[config.mk]
export PLATFORM = asap7
export DESIGN_NAME = mem_ctrl
export DESIGN_NICKNAME = d
export VERILOG_FILES = /design/src/rtl/mem_ctrl.sv
export SDC_FILE = /design/constraint.sdc
export NUM_CORES = 1
export LEC_CHECK = 0
export BUFFER_PORTS_ARGS = -buffer_cell BUFx2_ASAP7_75t_R
export CORE_MARGIN = 0.75
export CORE_UTILIZATION = 53
export CORNER = TC
export CTS_CLUSTER_SIZE = 40
export DETAILED_ROUTE_END_ITERATION = 12
export PLACE_DENSITY = 0.89
export REMOVE_ABC_BUFFERS = 1
export SYNTH_ARGS = -nofsm -noshare
export SYNTH_HDL_FRONTEND = slang
export SYNTH_SLANG_ARGS = --single-unit
[constraint.sdc]
# times in ps, capacitances in fF
create_clock -name clk -period 397 [get_ports clk]
set_input_delay 39.7 -clock clk [delete_from_list [all_inputs] [get_ports clk]]
set_output_delay 39.7 -clock clk [all_outputs]
set_load 1 [all_outputs]
[src/rtl/mem_ctrl.sv]
// -----------------------------------------------------------------------------
// mem_ctrl
//
// Shared byte-wide RAM port for two clients: the instruction fetcher (word
// reads only) and the LSU (byte/half/word loads and stores). Each client
// raises a one-cycle request pulse. The controller queues one request per
// client, serialises the access onto the RAM one byte per cycle, assembles
// read bytes little-endian, and answers with a one-cycle ready pulse.
//
// The RAM returns read data one cycle after the address is presented. A word
// read issued from idle therefore completes with its ready pulse six cycles
// after the request pulse.
//
// A pipeline rollback cancels everything speculative: pending fetches and
// loads, in-flight reads, and any request pulses in the same cycle. Stores are
// already committed, so they always run to completion.
//
// The byte assembly assumes DATA_WIDTH holds exactly four bytes.
//
// Ports
//   clk              clock, all state changes on the rising edge
//   rst              asynchronous active-low reset
//   in_rollback      pipeline flush, sampled at the rising edge
//   in_fetch_ena     fetch request pulse
//   in_fetch_addr    fetch byte address
//   out_fetch_ready  one-cycle pulse, out_fetch_inst valid
//   out_fetch_inst   assembled instruction word (holds between pulses)
//   in_lsu_ena       LSU request pulse
//   in_lsu_wr        1 = store, 0 = load
//   in_lsu_size      00 byte, 01 half, 10/11 word
//   in_lsu_addr      LSU byte address
//   in_lsu_data      store data, low bytes used
//   out_lsu_ready    one-cycle pulse, load data valid or store done
//   out_lsu_data     zero-extended load data (holds between pulses)
//   out_ram_addr     RAM byte address (0 when idle)
//   out_ram_wr       RAM write strobe
//   out_ram_data     RAM write byte
//   in_ram_data      RAM read byte, valid the cycle after its address
// -----------------------------------------------------------------------------
module mem_ctrl #(
  parameter int ADDR_WIDTH = 32,
  parameter int DATA_WIDTH = 32
) (
  input  logic                  clk,
  input  logic                  rst,
  input  logic                  in_rollback,
  input  logic                  in_fetch_ena,
  input  logic [ADDR_WIDTH-1:0] in_fetch_addr,
  output logic                  out_fetch_ready,
  output logic [DATA_WIDTH-1:0] out_fetch_inst,
  input  logic                  in_lsu_ena,
  input  logic                  in_lsu_wr,
  input  logic [1:0]            in_lsu_size,
  input  logic [ADDR_WIDTH-1:0] in_lsu_addr,
  input  logic [DATA_WIDTH-1:0] in_lsu_data,
  output logic                  out_lsu_ready,
  output logic [DATA_WIDTH-1:0] out_lsu_data,
  output logic [ADDR_WIDTH-1:0] out_ram_addr,
  output logic                  out_ram_wr,
  output logic [7:0]            out_ram_data,
  input  logic [7:0]            in_ram_data
);

  typedef enum logic [1:0] {
    IDLE  = 2'd0,
    READ  = 2'd1,
    WRITE = 2'd2
  } state_t;

  state_t state_q, state_d;

  // Pending (queued) requests, one slot per client.
  logic                  pend_fetch_q;
  logic [ADDR_WIDTH-1:0] fetch_addr_q;
  logic                  pend_lsu_q;
  logic                  lsu_wr_q;
  logic [1:0]            lsu_size_q;
  logic [ADDR_WIDTH-1:0] lsu_addr_q;
  logic [DATA_WIDTH-1:0] lsu_data_q;

  // Active access.
  logic [ADDR_WIDTH-1:0] base_q;
  logic [2:0]            len_q;      // bytes in this access: 1, 2 or 4
  logic [2:0]            cnt_q;      // cycles spent in the current state
  logic                  is_fetch_q; // read result goes to the fetch port
  logic [DATA_WIDTH-1:0] wdata_q;    // store bytes, shifted down as written
  logic [DATA_WIDTH-1:0] rbuf_q;     // read bytes collected so far

  // Request arbitration signals.
  logic                  fetch_new, lsu_new;
  logic                  fetch_cand, lsu_cand;
  logic [ADDR_WIDTH-1:0] fetch_cand_addr;
  logic                  cand_wr;
  logic [1:0]            cand_size;
  logic [ADDR_WIDTH-1:0] cand_addr;
  logic [DATA_WIDTH-1:0] cand_data;
  logic                  start_fetch, start_lsu;

  // Read assembly.
  logic [1:0]            rd_idx;
  logic [DATA_WIDTH-1:0] rd_word;

  function automatic logic [2:0] size_to_len(input logic [1:0] size);
    case (size)
      2'b00:   return 3'd1;
      2'b01:   return 3'd2;
      default: return 3'd4;
    endcase
  endfunction

  // ---------------------------------------------------------------------------
  // Arbitration. A client's candidate request is its queued one if present,
  // otherwise a pulse arriving this cycle, so an idle controller starts a new
  // request on the very edge that samples it. A queued request shadows any
  // new pulse from the same client. Rollback removes every candidate except
  // a queued store.
  // ---------------------------------------------------------------------------
  always_comb begin
    // NOTE: every signal driven here gets a value before any branch, so
    // no path can leave one unassigned and infer a latch.
    fetch_new       = in_fetch_ena && !in_rollback && !pend_fetch_q;
    lsu_new         = in_lsu_ena && !in_rollback && !pend_lsu_q;
    fetch_cand      = 1'b0;
    fetch_cand_addr = in_fetch_addr;
    lsu_cand        = 1'b0;
    cand_wr         = in_lsu_wr;
    cand_size       = in_lsu_size;
    cand_addr       = in_lsu_addr;
    cand_data       = in_lsu_data;

    if (pend_lsu_q) begin
      lsu_cand  = !in_rollback || lsu_wr_q;
      cand_wr   = lsu_wr_q;
      cand_size = lsu_size_q;
      cand_addr = lsu_addr_q;
      cand_data = lsu_data_q;
    end else begin
      lsu_cand = lsu_new;
    end

    if (pend_fetch_q) begin
      fetch_cand      = !in_rollback;
      fetch_cand_addr = fetch_addr_q;
    end else begin
      fetch_cand = fetch_new;
    end

    start_lsu   = (state_q == IDLE) && lsu_cand;
    start_fetch = (state_q == IDLE) && !lsu_cand && fetch_cand;
  end

  // ---------------------------------------------------------------------------
  // Read assembly: the byte on in_ram_data now belongs to the address shown
  // one cycle ago, i.e. byte cnt_q-1 of the access.
  // ---------------------------------------------------------------------------
  always_comb begin
    rd_idx  = 2'(cnt_q - 3'd1);
    rd_word = rbuf_q;
    rd_word[{rd_idx, 3'b000} +: 8] = in_ram_data;
  end

  // ---------------------------------------------------------------------------
  // FSM next state and RAM port outputs.
  //   READ : cnt 0..len-1 drive addresses; cnt 1..len capture bytes; the
  //          final capture (cnt == len) registers the ready pulse and leaves.
  //   WRITE: cnt 0..len-1 drive one byte each; the last registers ready.
  // ---------------------------------------------------------------------------
  always_comb begin
    state_d      = state_q;
    out_ram_addr = '0;
    out_ram_wr   = 1'b0;
    out_ram_data = '0;

    case (state_q)
      IDLE: begin
        if (start_lsu) begin
          state_d = cand_wr ? WRITE : READ;
        end else if (start_fetch) begin
          state_d = READ;
        end
      end

      READ: begin
        if (cnt_q < len_q) begin
          out_ram_addr = base_q + ADDR_WIDTH'(cnt_q);
        end
        if (in_rollback || cnt_q == len_q) begin
          state_d = IDLE;
        end
      end

      WRITE: begin
        out_ram_wr   = 1'b1;
        out_ram_addr = base_q + ADDR_WIDTH'(cnt_q);
        out_ram_data = wdata_q[7:0];
        if (cnt_q == len_q - 3'd1) begin
          state_d = IDLE;
        end
      end

      default: state_d = IDLE;
    endcase
  end

  always_ff @(posedge clk or negedge rst) begin
    if (!rst) begin
      state_q <= IDLE;
    end else begin
      // NOTE: registers use non-blocking assignment so every flop samples
      // the pre-edge values of the others, regardless of block order.
      state_q <= state_d;
    end
  end

  // ---------------------------------------------------------------------------
  // Request queue, access datapath and ready/data outputs.
  // ---------------------------------------------------------------------------
  always_ff @(posedge clk or negedge rst) begin
    if (!rst) begin
      pend_fetch_q    <= 1'b0;
      fetch_addr_q    <= '0;
      pend_lsu_q      <= 1'b0;
      lsu_wr_q        <= 1'b0;
      lsu_size_q      <= '0;
      lsu_addr_q      <= '0;
      lsu_data_q      <= '0;
      base_q          <= '0;
      len_q           <= '0;
      cnt_q           <= '0;
      is_fetch_q      <= 1'b0;
      wdata_q         <= '0;
      rbuf_q          <= '0;
      out_fetch_ready <= 1'b0;
      out_fetch_inst  <= '0;
      out_lsu_ready   <= 1'b0;
      out_lsu_data    <= '0;
    end else begin
      out_fetch_ready <= 1'b0;
      out_lsu_ready   <= 1'b0;

      // Fetch slot: emptied when its access starts or on rollback.
      if (start_fetch || in_rollback) begin
        pend_fetch_q <= 1'b0;
      end else if (fetch_new) begin
        pend_fetch_q <= 1'b1;
        fetch_addr_q <= in_fetch_addr;
      end

      // LSU slot: rollback only discards a queued load, never a store.
      if (start_lsu || (in_rollback && !lsu_wr_q)) begin
        pend_lsu_q <= 1'b0;
      end else if (lsu_new) begin
        pend_lsu_q <= 1'b1;
        lsu_wr_q   <= in_lsu_wr;
        lsu_size_q <= in_lsu_size;
        lsu_addr_q <= in_lsu_addr;
        lsu_data_q <= in_lsu_data;
      end

      case (state_q)
        IDLE: begin
          if (start_lsu || start_fetch) begin
            cnt_q      <= '0;
            rbuf_q     <= '0;
            is_fetch_q <= start_fetch;
            base_q     <= start_lsu ? cand_addr : fetch_cand_addr;
            len_q      <= start_lsu ? size_to_len(cand_size) : 3'd4;
            wdata_q    <= cand_data;
          end
        end

        READ: begin
          cnt_q <= cnt_q + 3'd1;
          if (cnt_q != 3'd0) begin
            rbuf_q <= rd_word;
          end
          // A rollback on the final capture edge still suppresses the pulse.
          if (cnt_q == len_q && !in_rollback) begin
            if (is_fetch_q) begin
              out_fetch_ready <= 1'b1;
              out_fetch_inst  <= rd_word;
            end else begin
              out_lsu_ready <= 1'b1;
              out_lsu_data  <= rd_word;
            end
          end
        end

        WRITE: begin
          cnt_q   <= cnt_q + 3'd1;
          wdata_q <= wdata_q >> 8;
          if (cnt_q == len_q - 3'd1) begin
            out_lsu_ready <= 1'b1;
          end
        end

        default: ;
      endcase
    end
  end

endmodule

# Word-level counts from Yosys, hierarchy flattened
# Cells that the tools add are included.
[totals]
word_cells = 115
inputBits = 112
output_inout_bits = 107
ff_bits = 272
[classes]
n_eq_ne = 10
mux = 39
n_reduce_logical = 37
shifts = 2
n_lt_le_gt_ge = 1
bitwise_logic = 3
n_addsub = 5
[op_table]
columns = ["cell", "count"]
rows = [
  ["2-to-1 mux 32 bit", 8],
  ["one-hot mux 32 bit (2 select lines)", 3],
  ["adder 32 x 3 -> 32 bit", 1],
  ["bitwise mux 32 bit", 1],
  ["variable shift 8 x 7 -> 32 bit, first input constant", 1],
  ["indexed part select 8 x 7 -> 32 bit", 1],
  ["2-to-1 mux 1 bit", 14],
  ["2-to-1 mux 2 bit", 6],
  ["one-hot mux 3 bit (2 select lines)", 2],
  ["AND reduction 3 bit", 4],
  ["AND reduction 2 bit", 5],
  ["nonzero test 2 bit", 5],
  ["logical AND 1 bit", 9],
  ["2-to-1 mux 8 bit", 1],
  ["negation 5 -> 7 bit", 1],
  ["== test 3 bit", 2],
  ["2-to-1 mux 3 bit", 2],
  ["inequality test 2 bit, second input constant", 3],
  ["one-hot mux 2 bit (3 select lines)", 1],
  ["logical NOT 1 bit", 5],
  ["logical OR 1 bit", 5],
  ["== test 2 x 1 -> 1 bit, second input constant", 2],
  ["logical NOT 2 bit", 2],
  ["adder 3 x 1 -> 3 bit, second input constant", 1],
  ["other kinds (10)", 12],
]

# Longest topological paths before layout
# Gate-level depths: netlist of the first run.
[depth]
depth_word = 10
ltp_mapped = 10
ltp_nobuf = 7

# Worst setup path after synthesis of the first run
# No wires, ideal clock.
[synth_path]
kind = "reg-to-output"
from = "register cnt_q[0]"
to = "output port out_ram_addr[16]"
slack_ps = -14.2
path_buffers = 3
path_stages_with_launch = 11
t_required_ps = 357.3
arrival_ps = 371.5
path_cell_list = "DFFASRHQNx1 BUFx2 BUFx2 OR2x2 FAx1 INVx1 MAJx2 OR3x1 BUFx2 XOR2x2 AND2x2"
[synth_via]
elab_chain_cells = 3
elab_cells_between_ends = 4
cone_classes = "add/sub (1); order compare (1); mux (2)"
[synth_lines]
columns = ["item", "line_no", "rtl"]
rows = [
  ["start, declared", "84", "logic [2:0] cnt_q;"],
  ["start signal, assigned", "273", "cnt_q <= cnt_q + 3'd1;"],
  ["start signal, assigned", "290", "cnt_q <= cnt_q + 3'd1;"],
  ["adder 32 x 3 -> 32 bit / < comparator 3 bit (equally long branches)", "185, 194, 184", ""],
  ["2-to-1 mux 32 bit", "184", "if (cnt_q < len_q) begin"],
  ["one-hot mux 32 bit (2 select lines) *", "174", "case (state_q)"],
  ["end, declared", "58", "output logic [ADDR_WIDTH-1:0] out_ram_addr,"],
]
# Mark *: on every way between the ends. The rest lies on a longest branch, timed or not.

# Final worst setup path of the first run
[layout_path]
from = "register cnt_q[2]"
to = "output port out_ram_addr[23]"
# The elaborated chain is that of the path after synthesis.

==> results.json, run 1 <==
{
  "hp-class": "primary input to flip-flop",
  "maxCapViolCount": 0,
  "fillers": 1584,
  "diodes": 0,
  "finalClockSkew_ps": 8.49,
  "hold_depth": 4,
  "viasPerCell": 7.60,
  "reg2regPathDepth": 6,
  "crit_type": "flip-flop to output port",
  "grt_pass1_vias": 17600,
  "path_buf_inv": 2,
  "grt_first_pass_wirelength_um": 9170,
  "ys.flop_type": "DFFASRHQNx1",
  "path_cells": "BUFx3, AND2x4, OR5x1, OR4x1, OR3x1, AND3x1, BUFx3",
  "min_to": "fetch_addr_q[1]",
  "clkTransAtPathRegs_ps": 16,
  "dr_wl_m4_um": 894,
  "postSynthRegisterBits": 272,
  "die_y_um": 21.7,
  "final_hold_viol_count": 0,
  "post_drt_wl_per_cell_um": 2.40,
  "top_layer": "M7",
  "power_density_nw_per_um2": 17200,
  "synth_top_area_share_pct": 47.7,
  "path_common_cell": "BUFx3",
  "start_kind": "flip-flop",
  "grtUsageTotal_pct": 14.8,
  "arrival_ps": 417,
  "peakVddDrop_uv": 6010,
  "drive_gt1_share_pct": 42.7,
  "drt_iter0_drc": 583,
  "m2_length_um": 1630,
  "p_total_w": 0.00483,
  "dp_hpwl_um": 3360,
  "max_slew_margin_pct": 32.6,
  "globalplace.congestion": 0.583,
  "hp-start": "in_fetch_addr[1]",
  "start_util_pct": 53.7,
  "dieArea_um2": 471,
  "setup_viol": 32,
  "endpoint_kind": "output port",
  "worstMarginPinSlew_ps": 216,
  "setup-tns-final_ps": -1478,
  "cts_buffers": 34,
  "synth.area.top_cells": "DFFASRHQNx1 48%, AO21x1 6.6%, NAND2x1 5.8%, OA211x2 5.3%, NOR2x1 5.0%",
  "grt_overflow_total": 0,
  "avgSynthCellArea_um2": 0.144,
  "netlist_top_cells_count": "272 x DFFASRHQNx1, 164 x AO21x1, 144 x NAND2x1",
  "htree_levels": 2,
  "ant_nets": 0,
  "ys_warn_count": 1,
  "final_nets": 2434,
  "syn-cell-area_um2": 216,
  "ios": 219,
  "cts-root-buf": "BUFx4",
  "final_core_util_pct": 70.0,
  "synth.most_common_cell": "DFFASRHQNx1",
  "die_w_um": 21.7,
  "outcome": "finished with violations",
  "grt_max_degree": 96,
  "clock_latency_ps": 98,
  "synth-async-reset-ratio_pct": 100,
  "cp_max_fo": 5,
  "drt_wl_total_um": 5970,
  "min_period_ps": 457,
  "yosysSeqAreaShare_pct": 47.7,
  "vias": 18900,
  "crit_slowest_cell": "DFFASRHQNx1",
  "synthToLayoutAreaGrowth_pct": 30.3,
  "dr_wl_m3_um": 3140,
  "io_buffers": 218,
  "clock.fmax_mhz": 2190,
  "regArea_um2": 103,
  "fin_crit_sh_pct": 115,
  "cts_tree": "done",
  "yosys.area.top_type": "DFFASRHQNx1",
  "leakage_nw": 201,
  "worst_slack_ps": -59.8,
  "finalMaxSlewViolations": 0,
  "detail_route.first_pass.iterations": 6,
  "cts.sinks": 272,
  "cts_buffer_depth": 3,
  "rsz0062_at_grt": "true",
  "multi_input_area_um2": 99.7,
  "critPathMaxStageDelay_ps": 76,
  "num_rows": 74,
  "drcViolationCount": 0,
  "failed_checks": "setup timing",
  "synth_cell_types": 36,
  "worstReg2RegEnd": "lsu_data_q[24]",
  "syn_inst": 1505,
  "r2r_slack_ps": 1,
  "core_um2": 402,
  "cp_top_family": "simple AND/OR/NAND/NOR gates",
  "crit_required_ps": 357,
  "crit-reg2reg-launch": "pend_lsu_q"
}
==> routing by layer <==
| metal | vias up | global-route usage, % |
|---|---|---|
| M7 | - | 0.0830 |
| M2 | 10000 | 30.9 |
| M5 | 11 | 5.52 |
| M6 | 2 | 0 |
| M1 | 6489 | - |
| M4 | 351 | 3.55 |
| M3 | 2035 | 32.4 |
==> report_power, final <==
group	leakage [nW]	internal [W]	switching, W	total [W]
registers	47.4	0.00136	0.000295	0.00165
logic	143	0.00130	0.00119	0.00250
clock network	11.0	0.000387	0.000297	0.000684
total	201	0.00304	0.00179	0.00483
==> flip-flops by register name, indices dropped and copies added (netlist names), 32 cells and up <==
| signal | flops |
|---|---|
| base_q | 32 |
| lsu_addr_q | 32 |
| out_fetch_inst | 32 |
| out_lsu_data | 32 |
| wdata_q | 32 |
| lsu_data_q | 32 |
| rbuf_q | 32 |
| fetch_addr_q | 32 |
==> through the flow <==
step                      hold slack (ps)  setup WS, ps  instance area, µm²  cells
after floorplan                      18.5          -690                 219   1663
after global placement               60.2          23.6                 245   2079
after detailed placement             59.6          23.6                 245   2079
after CTS                          0.0629         -55.2                 279   2474
after global routing               -0.650         -70.8                 282   2492
final                                5.11         -59.8                 282   2492
==> how the worst max path moves through the flow <==
| stage | from | end | slack [ps] | cells after the start |
|---|---|---|---|---|
| after floorplan | pend_lsu_q | lsu_addr_q[1] | -690 | 2 |
| after detailed placement | cnt_q[1] | out_ram_addr[16] | 24 | 8 |
| final | cnt_q[2] | out_ram_addr[23] | -60 | 7 |
| after global placement | cnt_q[1] | out_ram_addr[16] | 24 | 8 |
| after global routing | cnt_q[0] | out_ram_addr[24] | -71 | 7 |
| after CTS | cnt_q[2] | out_ram_addr[8] | -55 | 8 |
==> final cells by class <==
| cell class | instances | area share [%] |
|---|---|---|
| clock buffer | 56 | 2.92 |
| clock inverter | 3 | 0.0776 |
| inverter | 128 | 2.00 |
| multi-input combinational | 992 | 35.4 |
| sequential | 272 | 36.6 |
| tap | 148 | 1.53 |
| tie | 272 | 4.22 |
| timing repair buffer | 621 | 17.2 |
==> cell usage in the layout, fill, tap and decap left out, types with 10 or more instances in the layout <==
cell type / n
DFFASRHQNx1: 272
OR4x1: 17
AO21x1: 164
BUFx6f: 20
BUFx8: 40
OA21x2: 75
XOR2x2: 10
TIEHIx1: 272
OA211x2: 98
NAND2x1: 143
AO32x1: 35
AND3x1: 27
BUFx2: 521
AOI21x1: 88
OR2x2: 44
NOR2x1: 124
BUFx3: 86
INVx1: 125
OAI21x1: 14
AO221x1: 14
OR3x1: 28
AND2x2: 63
==> logic make-up (layout without fill, tap and decap cells) <==
family | after synthesis | count (layout) | share of synthesized area, %
AOI/OAI and AO/OA | 501 | 501 | 24.9
xor gates and xnor gates | 18 | 18 | 1.34
adders and majority gates | 2 | 2 | 0.155
buffers and inverters | 241 | 808 | 6.52
DFF | 272 | 272 | 47.7
other | 1 | 272 | 0.0202
and+or+nand+nor | 470 | 471 | 19.4
==> worst register-to-register path, stage by stage (launching register included) <==
cell and delay [ps]:
DFFASRHQNx1 79, BUFx6f 58, AND4x1 74, BUFx10 39
NOR2x1 92, AO21x1 28, BUFx2 20
==> timing repair <==
| action | in CTS | in global routing |
|---|---|---|
| endpoints found under the hold margin | 324 | 18 |
| pin swaps | 20 | 21 |
| hold buffers | 311 | 10 |
| setup endpoints to repair | 41 | 62 |
| gates cloned | 4 | 0 |
| setup buffers | 21 | 8 |
Power figures use the tool's default switching activity.
==> inputs of run 2 (changes only) <==
Settings changed: SETUP_SLACK_MARGIN set to 2.0.
==> run 2 against run 1 <==
The run still ends with setup timing unresolved. Clock skew increased by 0.21 ps. Core utilization down 0.23 points. Global-route usage hardly changed. Via count fell by 0.43%. Sequential share of layout area grew 0.12 points. Critical endpoint is now out_ram_addr[24]. Largest power group unchanged.
==> results.json, run 2 (synthesized netlist as in run 1, its figures left out) <==
{
  "dr_wl_m4_um": 889,
  "io_buffers": 218,
  "htree_levels": 2,
  "reg2regPathDepth": 9,
  "clkTransAtPathRegs_ps": 16,
  "path_cells": "BUFx3, AND2x4, OR5x1, OR4x1, OR3x1, AOI211x1, BUFx3",
  "detail_route.first_pass.iterations": 4,
  "ios": 219,
  "final_cell_mix": "521 x BUFx2, 272 x DFFASRHQNx1, 272 x TIEHIx1",
  "leakage_nw": 200,
  "viasPerCell": 7.59,
  "worstMarginPinSlew_ps": 253,
  "crit_required_ps": 357,
  "fin_crit_sh_pct": 114,
  "cts_buffers": 34,
  "grt_overflow_total": 0,
  "setup_viol": 32,
  "worst_slack_ps": -56.1,
  "pre_cts_ws_ps": 23.6,
  "dieArea_um2": 471,
  "grt_pass1_vias": 17600,
  "drt_wl_total_um": 5920,
  "synthToLayoutAreaGrowth_pct": 29.9,
  "die_w_um": 21.7,
  "maxCapViolCount": 0,
  "final_hold_viol_count": 0,
  "cts-root-buf": "BUFx4",
  "rsz0062_at_grt": "true",
  "post_drt_wl_per_cell_um": 2.38,
  "clock_latency_ps": 98,
  "final_nets": 2426,
  "path_common_cell": "BUFx3",
  "cp_max_fo": 5,
  "failed_checks": "setup timing",
  "cts_buffer_depth": 3,
  "grt_max_degree": 96,
  "vias": 18900,
  "finalClockSkew_ps": 8.70,
  "ant_nets": 0,
  "num_rows": 74,
  "dp_hpwl_um": 3360,
  "endpoint_kind": "output port",
  "min_period_ps": 453,
  "peakVddDrop_uv": 6690,
  "arrival_ps": 413,
  "drt_iter0_drc": 534,
  "grt_first_pass_wirelength_um": 9200,
  "outcome": "finished with violations",
  "hp-class": "primary input to asynchronous set/reset pin",
  "globalplace.congestion": 0.583,
  "start_kind": "flip-flop",
  "fin_hold_ws_ps": 2.43,
  "max_slew_margin_pct": 20.8,
  "clock.fmax_mhz": 2210,
  "drcViolationCount": 0,
  "power_density_nw_per_um2": 17100,
  "core_um2": 402,
  "grtUsageTotal_pct": 14.9,
  "drive_gt1_share_pct": 42.4,
  "finalMaxSlewViolations": 0,
  "dr_wl_m3_um": 3080,
  "crit_type": "flip-flop to output port",
  "crit_slowest_cell": "DFFASRHQNx1",
  "start_util_pct": 53.7,
  "top_layer": "M7",
  "cts.sinks": 272,
  "diodes": 0,
  "critPathMaxStageDelay_ps": 76,
  "final_common_cell": "BUFx2",
  "final_core_util_pct": 69.8,
  "die_y_um": 21.7,
  "cts_tree": "done",
  "m2_length_um": 1650
}
-- run 2: changes by cell type in the layout (fill, tap and decap cells not counted) --
cell	previous run	this run
BUFx3	86	79
BUFx6f	20	19
INVx1	125	126
INVx2	3	2
NOR3x1	1	2
NOR3x2	1	0
OR3x1	28	29
OR3x2	2	1
-- run 2: final cells by class --
type,instances,area (µm²)
inverter,128,5.63
clock inverter,3,0.219
tap,148,4.32
sequential,272,103
tie,272,11.9
fill,1595,122
clock buffer,56,8.24
timing repair buffer,613,47.8
multi-input combinational,992,99.6
-- run 2: power breakdown --
group	leakage [nW]	switching [W]	internal, W	total [W]
Combinational	141	0.00118	0.00129	0.00247
Sequential	47.4	0.000296	0.00136	0.00165
Clock	11.0	0.000297	0.000387	0.000684
Total	200	0.00178	0.00303	0.00481
-- run 2: path summary, 6_finish.rpt --
| path | to | slack (ps) | start |
|---|---|---|---|
| worst max-delay path | out_ram_addr[24] | -56 | cnt_q[2] |
| worst min-delay path | fetch_addr_q[16] | 2 | rst |
| worst max register to register | fetch_addr_q[6] | 10 | state_q[1] |
| worst min register to register | wdata_q[31] | 63 | wdata_q[31] |
| max in group asynchronous | rbuf_q[27] | 296 | rst |
| min in group clk | fetch_addr_q[1] | 6 | in_fetch_addr[1] |
-- run 2: layer usage --
layer | global-route usage, % | vias up
M1 | - | 6475
M2 | 31.3 | 10000
M3 | 32.4 | 2034
M4 | 3.68 | 328
M5 | 5.22 | 8
M6 | 0 | 2
M7 | 0 | -
-- run 2: worst max-delay path, delay by kind of cell (launching register included) --
| kind | cells | cell delay [ps] |
|---|---|---|
| and+or+nand+nor | 4 | 170 |
| DFF | 1 | 76 |
| buffers and inverters | 2 | 52 |
| AOI/OAI and AO/OA | 1 | 18 |
-- run 2: metrics by stage --
stage	cell area (µm²)	std cells	setup TNS, ps	power [W]
2_1_floorplan	219	1663	-100796	0.00324
3_3_place_gp	245	2079	0	0.00369
3_5_place_dp	245	2079	0	0.00373
4_1_cts	279	2474	-1277	0.00469
5_1_grt	281	2484	-1782	0.00494
6_report	281	2484	-1365	0.00481
-- run 2: repair_timing --
item / 4_1_cts / 5_1_grt
gates cloned: 4 / 0
pin swaps: 20 / 15
hold endpoints to repair: 324 / 9
setup buffers: 21 / 1
hold buffers: 311 / 9
setup endpoints to repair: 41 / 59
==> inputs of run 3 (changes only) <==
--- a/config.mk
+++ b/config.mk
@@ -9,3 +9,3 @@
 export CORE_MARGIN = 0.75
-export CORE_UTILIZATION = 53
+export CORE_UTILIZATION = 50
 export CORNER = TC
@@ -13,3 +13,3 @@
 export DETAILED_ROUTE_END_ITERATION = 12
-export PLACE_DENSITY = 0.89
+export PLACE_DENSITY = 0.86
 export REMOVE_ABC_BUFFERS = 1
==> constraint.sdc (replaced) <==
# times in ps, capacitances in fF
create_clock -name clk -period 397 [get_ports clk]
set_input_delay 59.55 -clock clk [delete_from_list [all_inputs] [get_ports clk]]
set_output_delay 59.55 -clock clk [all_outputs]
set_load 1 [all_outputs]
==> run 3 against run 2 <==
The flow still finishes with violations (setup timing). Register-to-register slack got worse by 8 ps. Core utilization decreased by 5.5 points. Clock power is 2.9% lower. Final cell count is 3.9% lower. First-iteration DRC count is 7.9% lower. Fmax fell by 5.2%. Die area increased by 5.6%. Critical path depth up 1. Combinational power is 6% lower. Global-route usage shrank 2.3 points. Clock skew decreased by 0.98 ps.
==> results.json, run 3 (synthesized netlist as in run 1, its figures left out) <==
{
  "grt_overflow_total": 0,
  "post_drt_wl_per_cell_um": 2.24,
  "max_slew_margin_pct": 17.0,
  "regArea_um2": 103,
  "fin_hold_ws_ps": 3.76,
  "arrival_ps": 418,
  "cts_buffer_depth": 3,
  "worst_slack_ps": -80.8,
  "worstMarginPinSlew_ps": 266,
  "dieArea_um2": 497,
  "finalMaxSlewViolations": 0,
  "setup_viol": 32,
  "core_um2": 426,
  "peakVddDrop_uv": 6700,
  "clock.fmax_mhz": 2090,
  "min_period_ps": 478,
  "die_w_um": 22.3,
  "fillers": 1871,
  "final_core_util_pct": 64.2,
  "drive_gt1_share_pct": 39.9,
  "grt_pass1_vias": 16000,
  "multi_input_area_um2": 99.2,
  "leakage_nw": 193,
  "final_nets": 2329,
  "cts.sinks": 272,
  "hp-class": "primary input to asynchronous set/reset pin",
  "vias": 17800,
  "start_util_pct": 50.8,
  "diodes": 0,
  "setup-tns-final_ps": -1869,
  "ios": 219,
  "maxCapViolCount": 0,
  "grt_first_pass_wirelength_um": 8260,
  "power_density_nw_per_um2": 16900,
  "crit_required_ps": 337,
  "clkTransAtPathRegs_ps": 16,
  "viasPerCell": 7.44,
  "detail_route.first_pass.iterations": 4,
  "grtUsageTotal_pct": 12.6,
  "clock_latency_ps": 98,
  "globalplace.congestion": 0.576,
  "endpoint_kind": "output port",
  "die_y_um": 22.3,
  "fin_crit_sh_pct": 120,
  "io_buffers": 218,
  "drt_iter0_drc": 492,
  "finalClockSkew_ps": 7.72,
  "ant_nets": 0,
  "drcViolationCount": 0,
  "cts-root-buf": "BUFx4",
  "htree_levels": 2,
  "dp_hpwl_um": 3370,
  "cts_buffers": 34,
  "start_kind": "flip-flop",
  "crit_type": "flip-flop to output port",
  "failed_checks": "setup timing",
  "dp.cells": 2085,
  "final_hold_viol_count": 0,
  "outcome": "finished with violations",
  "final_common_cell": "BUFx2",
  "final_cells": 2388,
  "cp_max_fo": 4,
  "drt_wl_total_um": 5350,
  "final_cell_mix": "408 x BUFx2, 272 x DFFASRHQNx1, 272 x TIEHIx1",
  "rsz0062_at_grt": "true",
  "cts_tree": "done",
  "grt_max_degree": 89,
  "synthToLayoutAreaGrowth_pct": 26.4,
  "num_rows": 76
}
[run 3: cell type report]
type / instances / share of cell area, %
well taps: 152 / 1.62
tie cells: 272 / 4.35
clock buffers: 56 / 2.98
repair buffers: 517 / 14.9
multi-input cells: 991 / 36.3
flip-flops and latches: 272 / 37.7
inverters: 128 / 2.06
[run 3: critical path, stage by stage, from the launching register on]
cell and delay [ps]:
DFFASRHQNx1 61, BUFx3 27, OA222x2 35, OR5x1 63, OR4x1 49, BUFx3 23
NAND2x1 11, AND3x1 28, BUFx3 20
[run 3: report_power, final]
group          leakage [nW]  switching (W)  internal, W
logic                   135        0.00113      0.00118
clock network          10.6       0.000287     0.000378
registers              47.4       0.000283      0.00136
[run 3: final timing paths]
path / to / depth (start not counted) / from / slack [ps]
max in group asynchronous: fetch_addr_q[6] / 3 / rst / 284
hold reg to reg: wdata_q[31] / 1 / wdata_q[31] / 64
hold / removal: out_fetch_inst[26] / 3 / rst / 4
min in group clk: len_q[0] / 5 / in_lsu_size[0] / 6
setup reg to reg: lsu_data_q[14] / 7 / state_q[1] / 2
setup / recovery: out_ram_addr[8] / 8 / cnt_q[2] / -81
[run 3: metal layers]
layer	global-route usage, %	vias to the layer above	wire, µm
M1	-	6277	-
M2	28.0	9605	1640
M3	26.7	1632	2750
M4	2.73	241	726
M5	3.92	2	240
M6	0	0	1
M7	0	-	0
[run 3: repair_timing]
item	in CTS	in global routing
pin swaps	43	15
resized for setup	51	7
hold endpoints to repair	196	26
setup buffers	30	8
endpoints found under the setup margin	41	51
gates cloned	3	0
hold buffers	180	26
[run 3: through the flow]
step | setup WS (ps) | power [W] | area [µm²]
detailed placement | 6.28 | 0.00374 | 245
floorplan | -690 | 0.00324 | 219
global placement | 15.1 | 0.00370 | 245
finish | -80.8 | 0.00462 | 273
global route | -89.9 | 0.00476 | 273
CTS | -71.1 | 0.00455 | 270
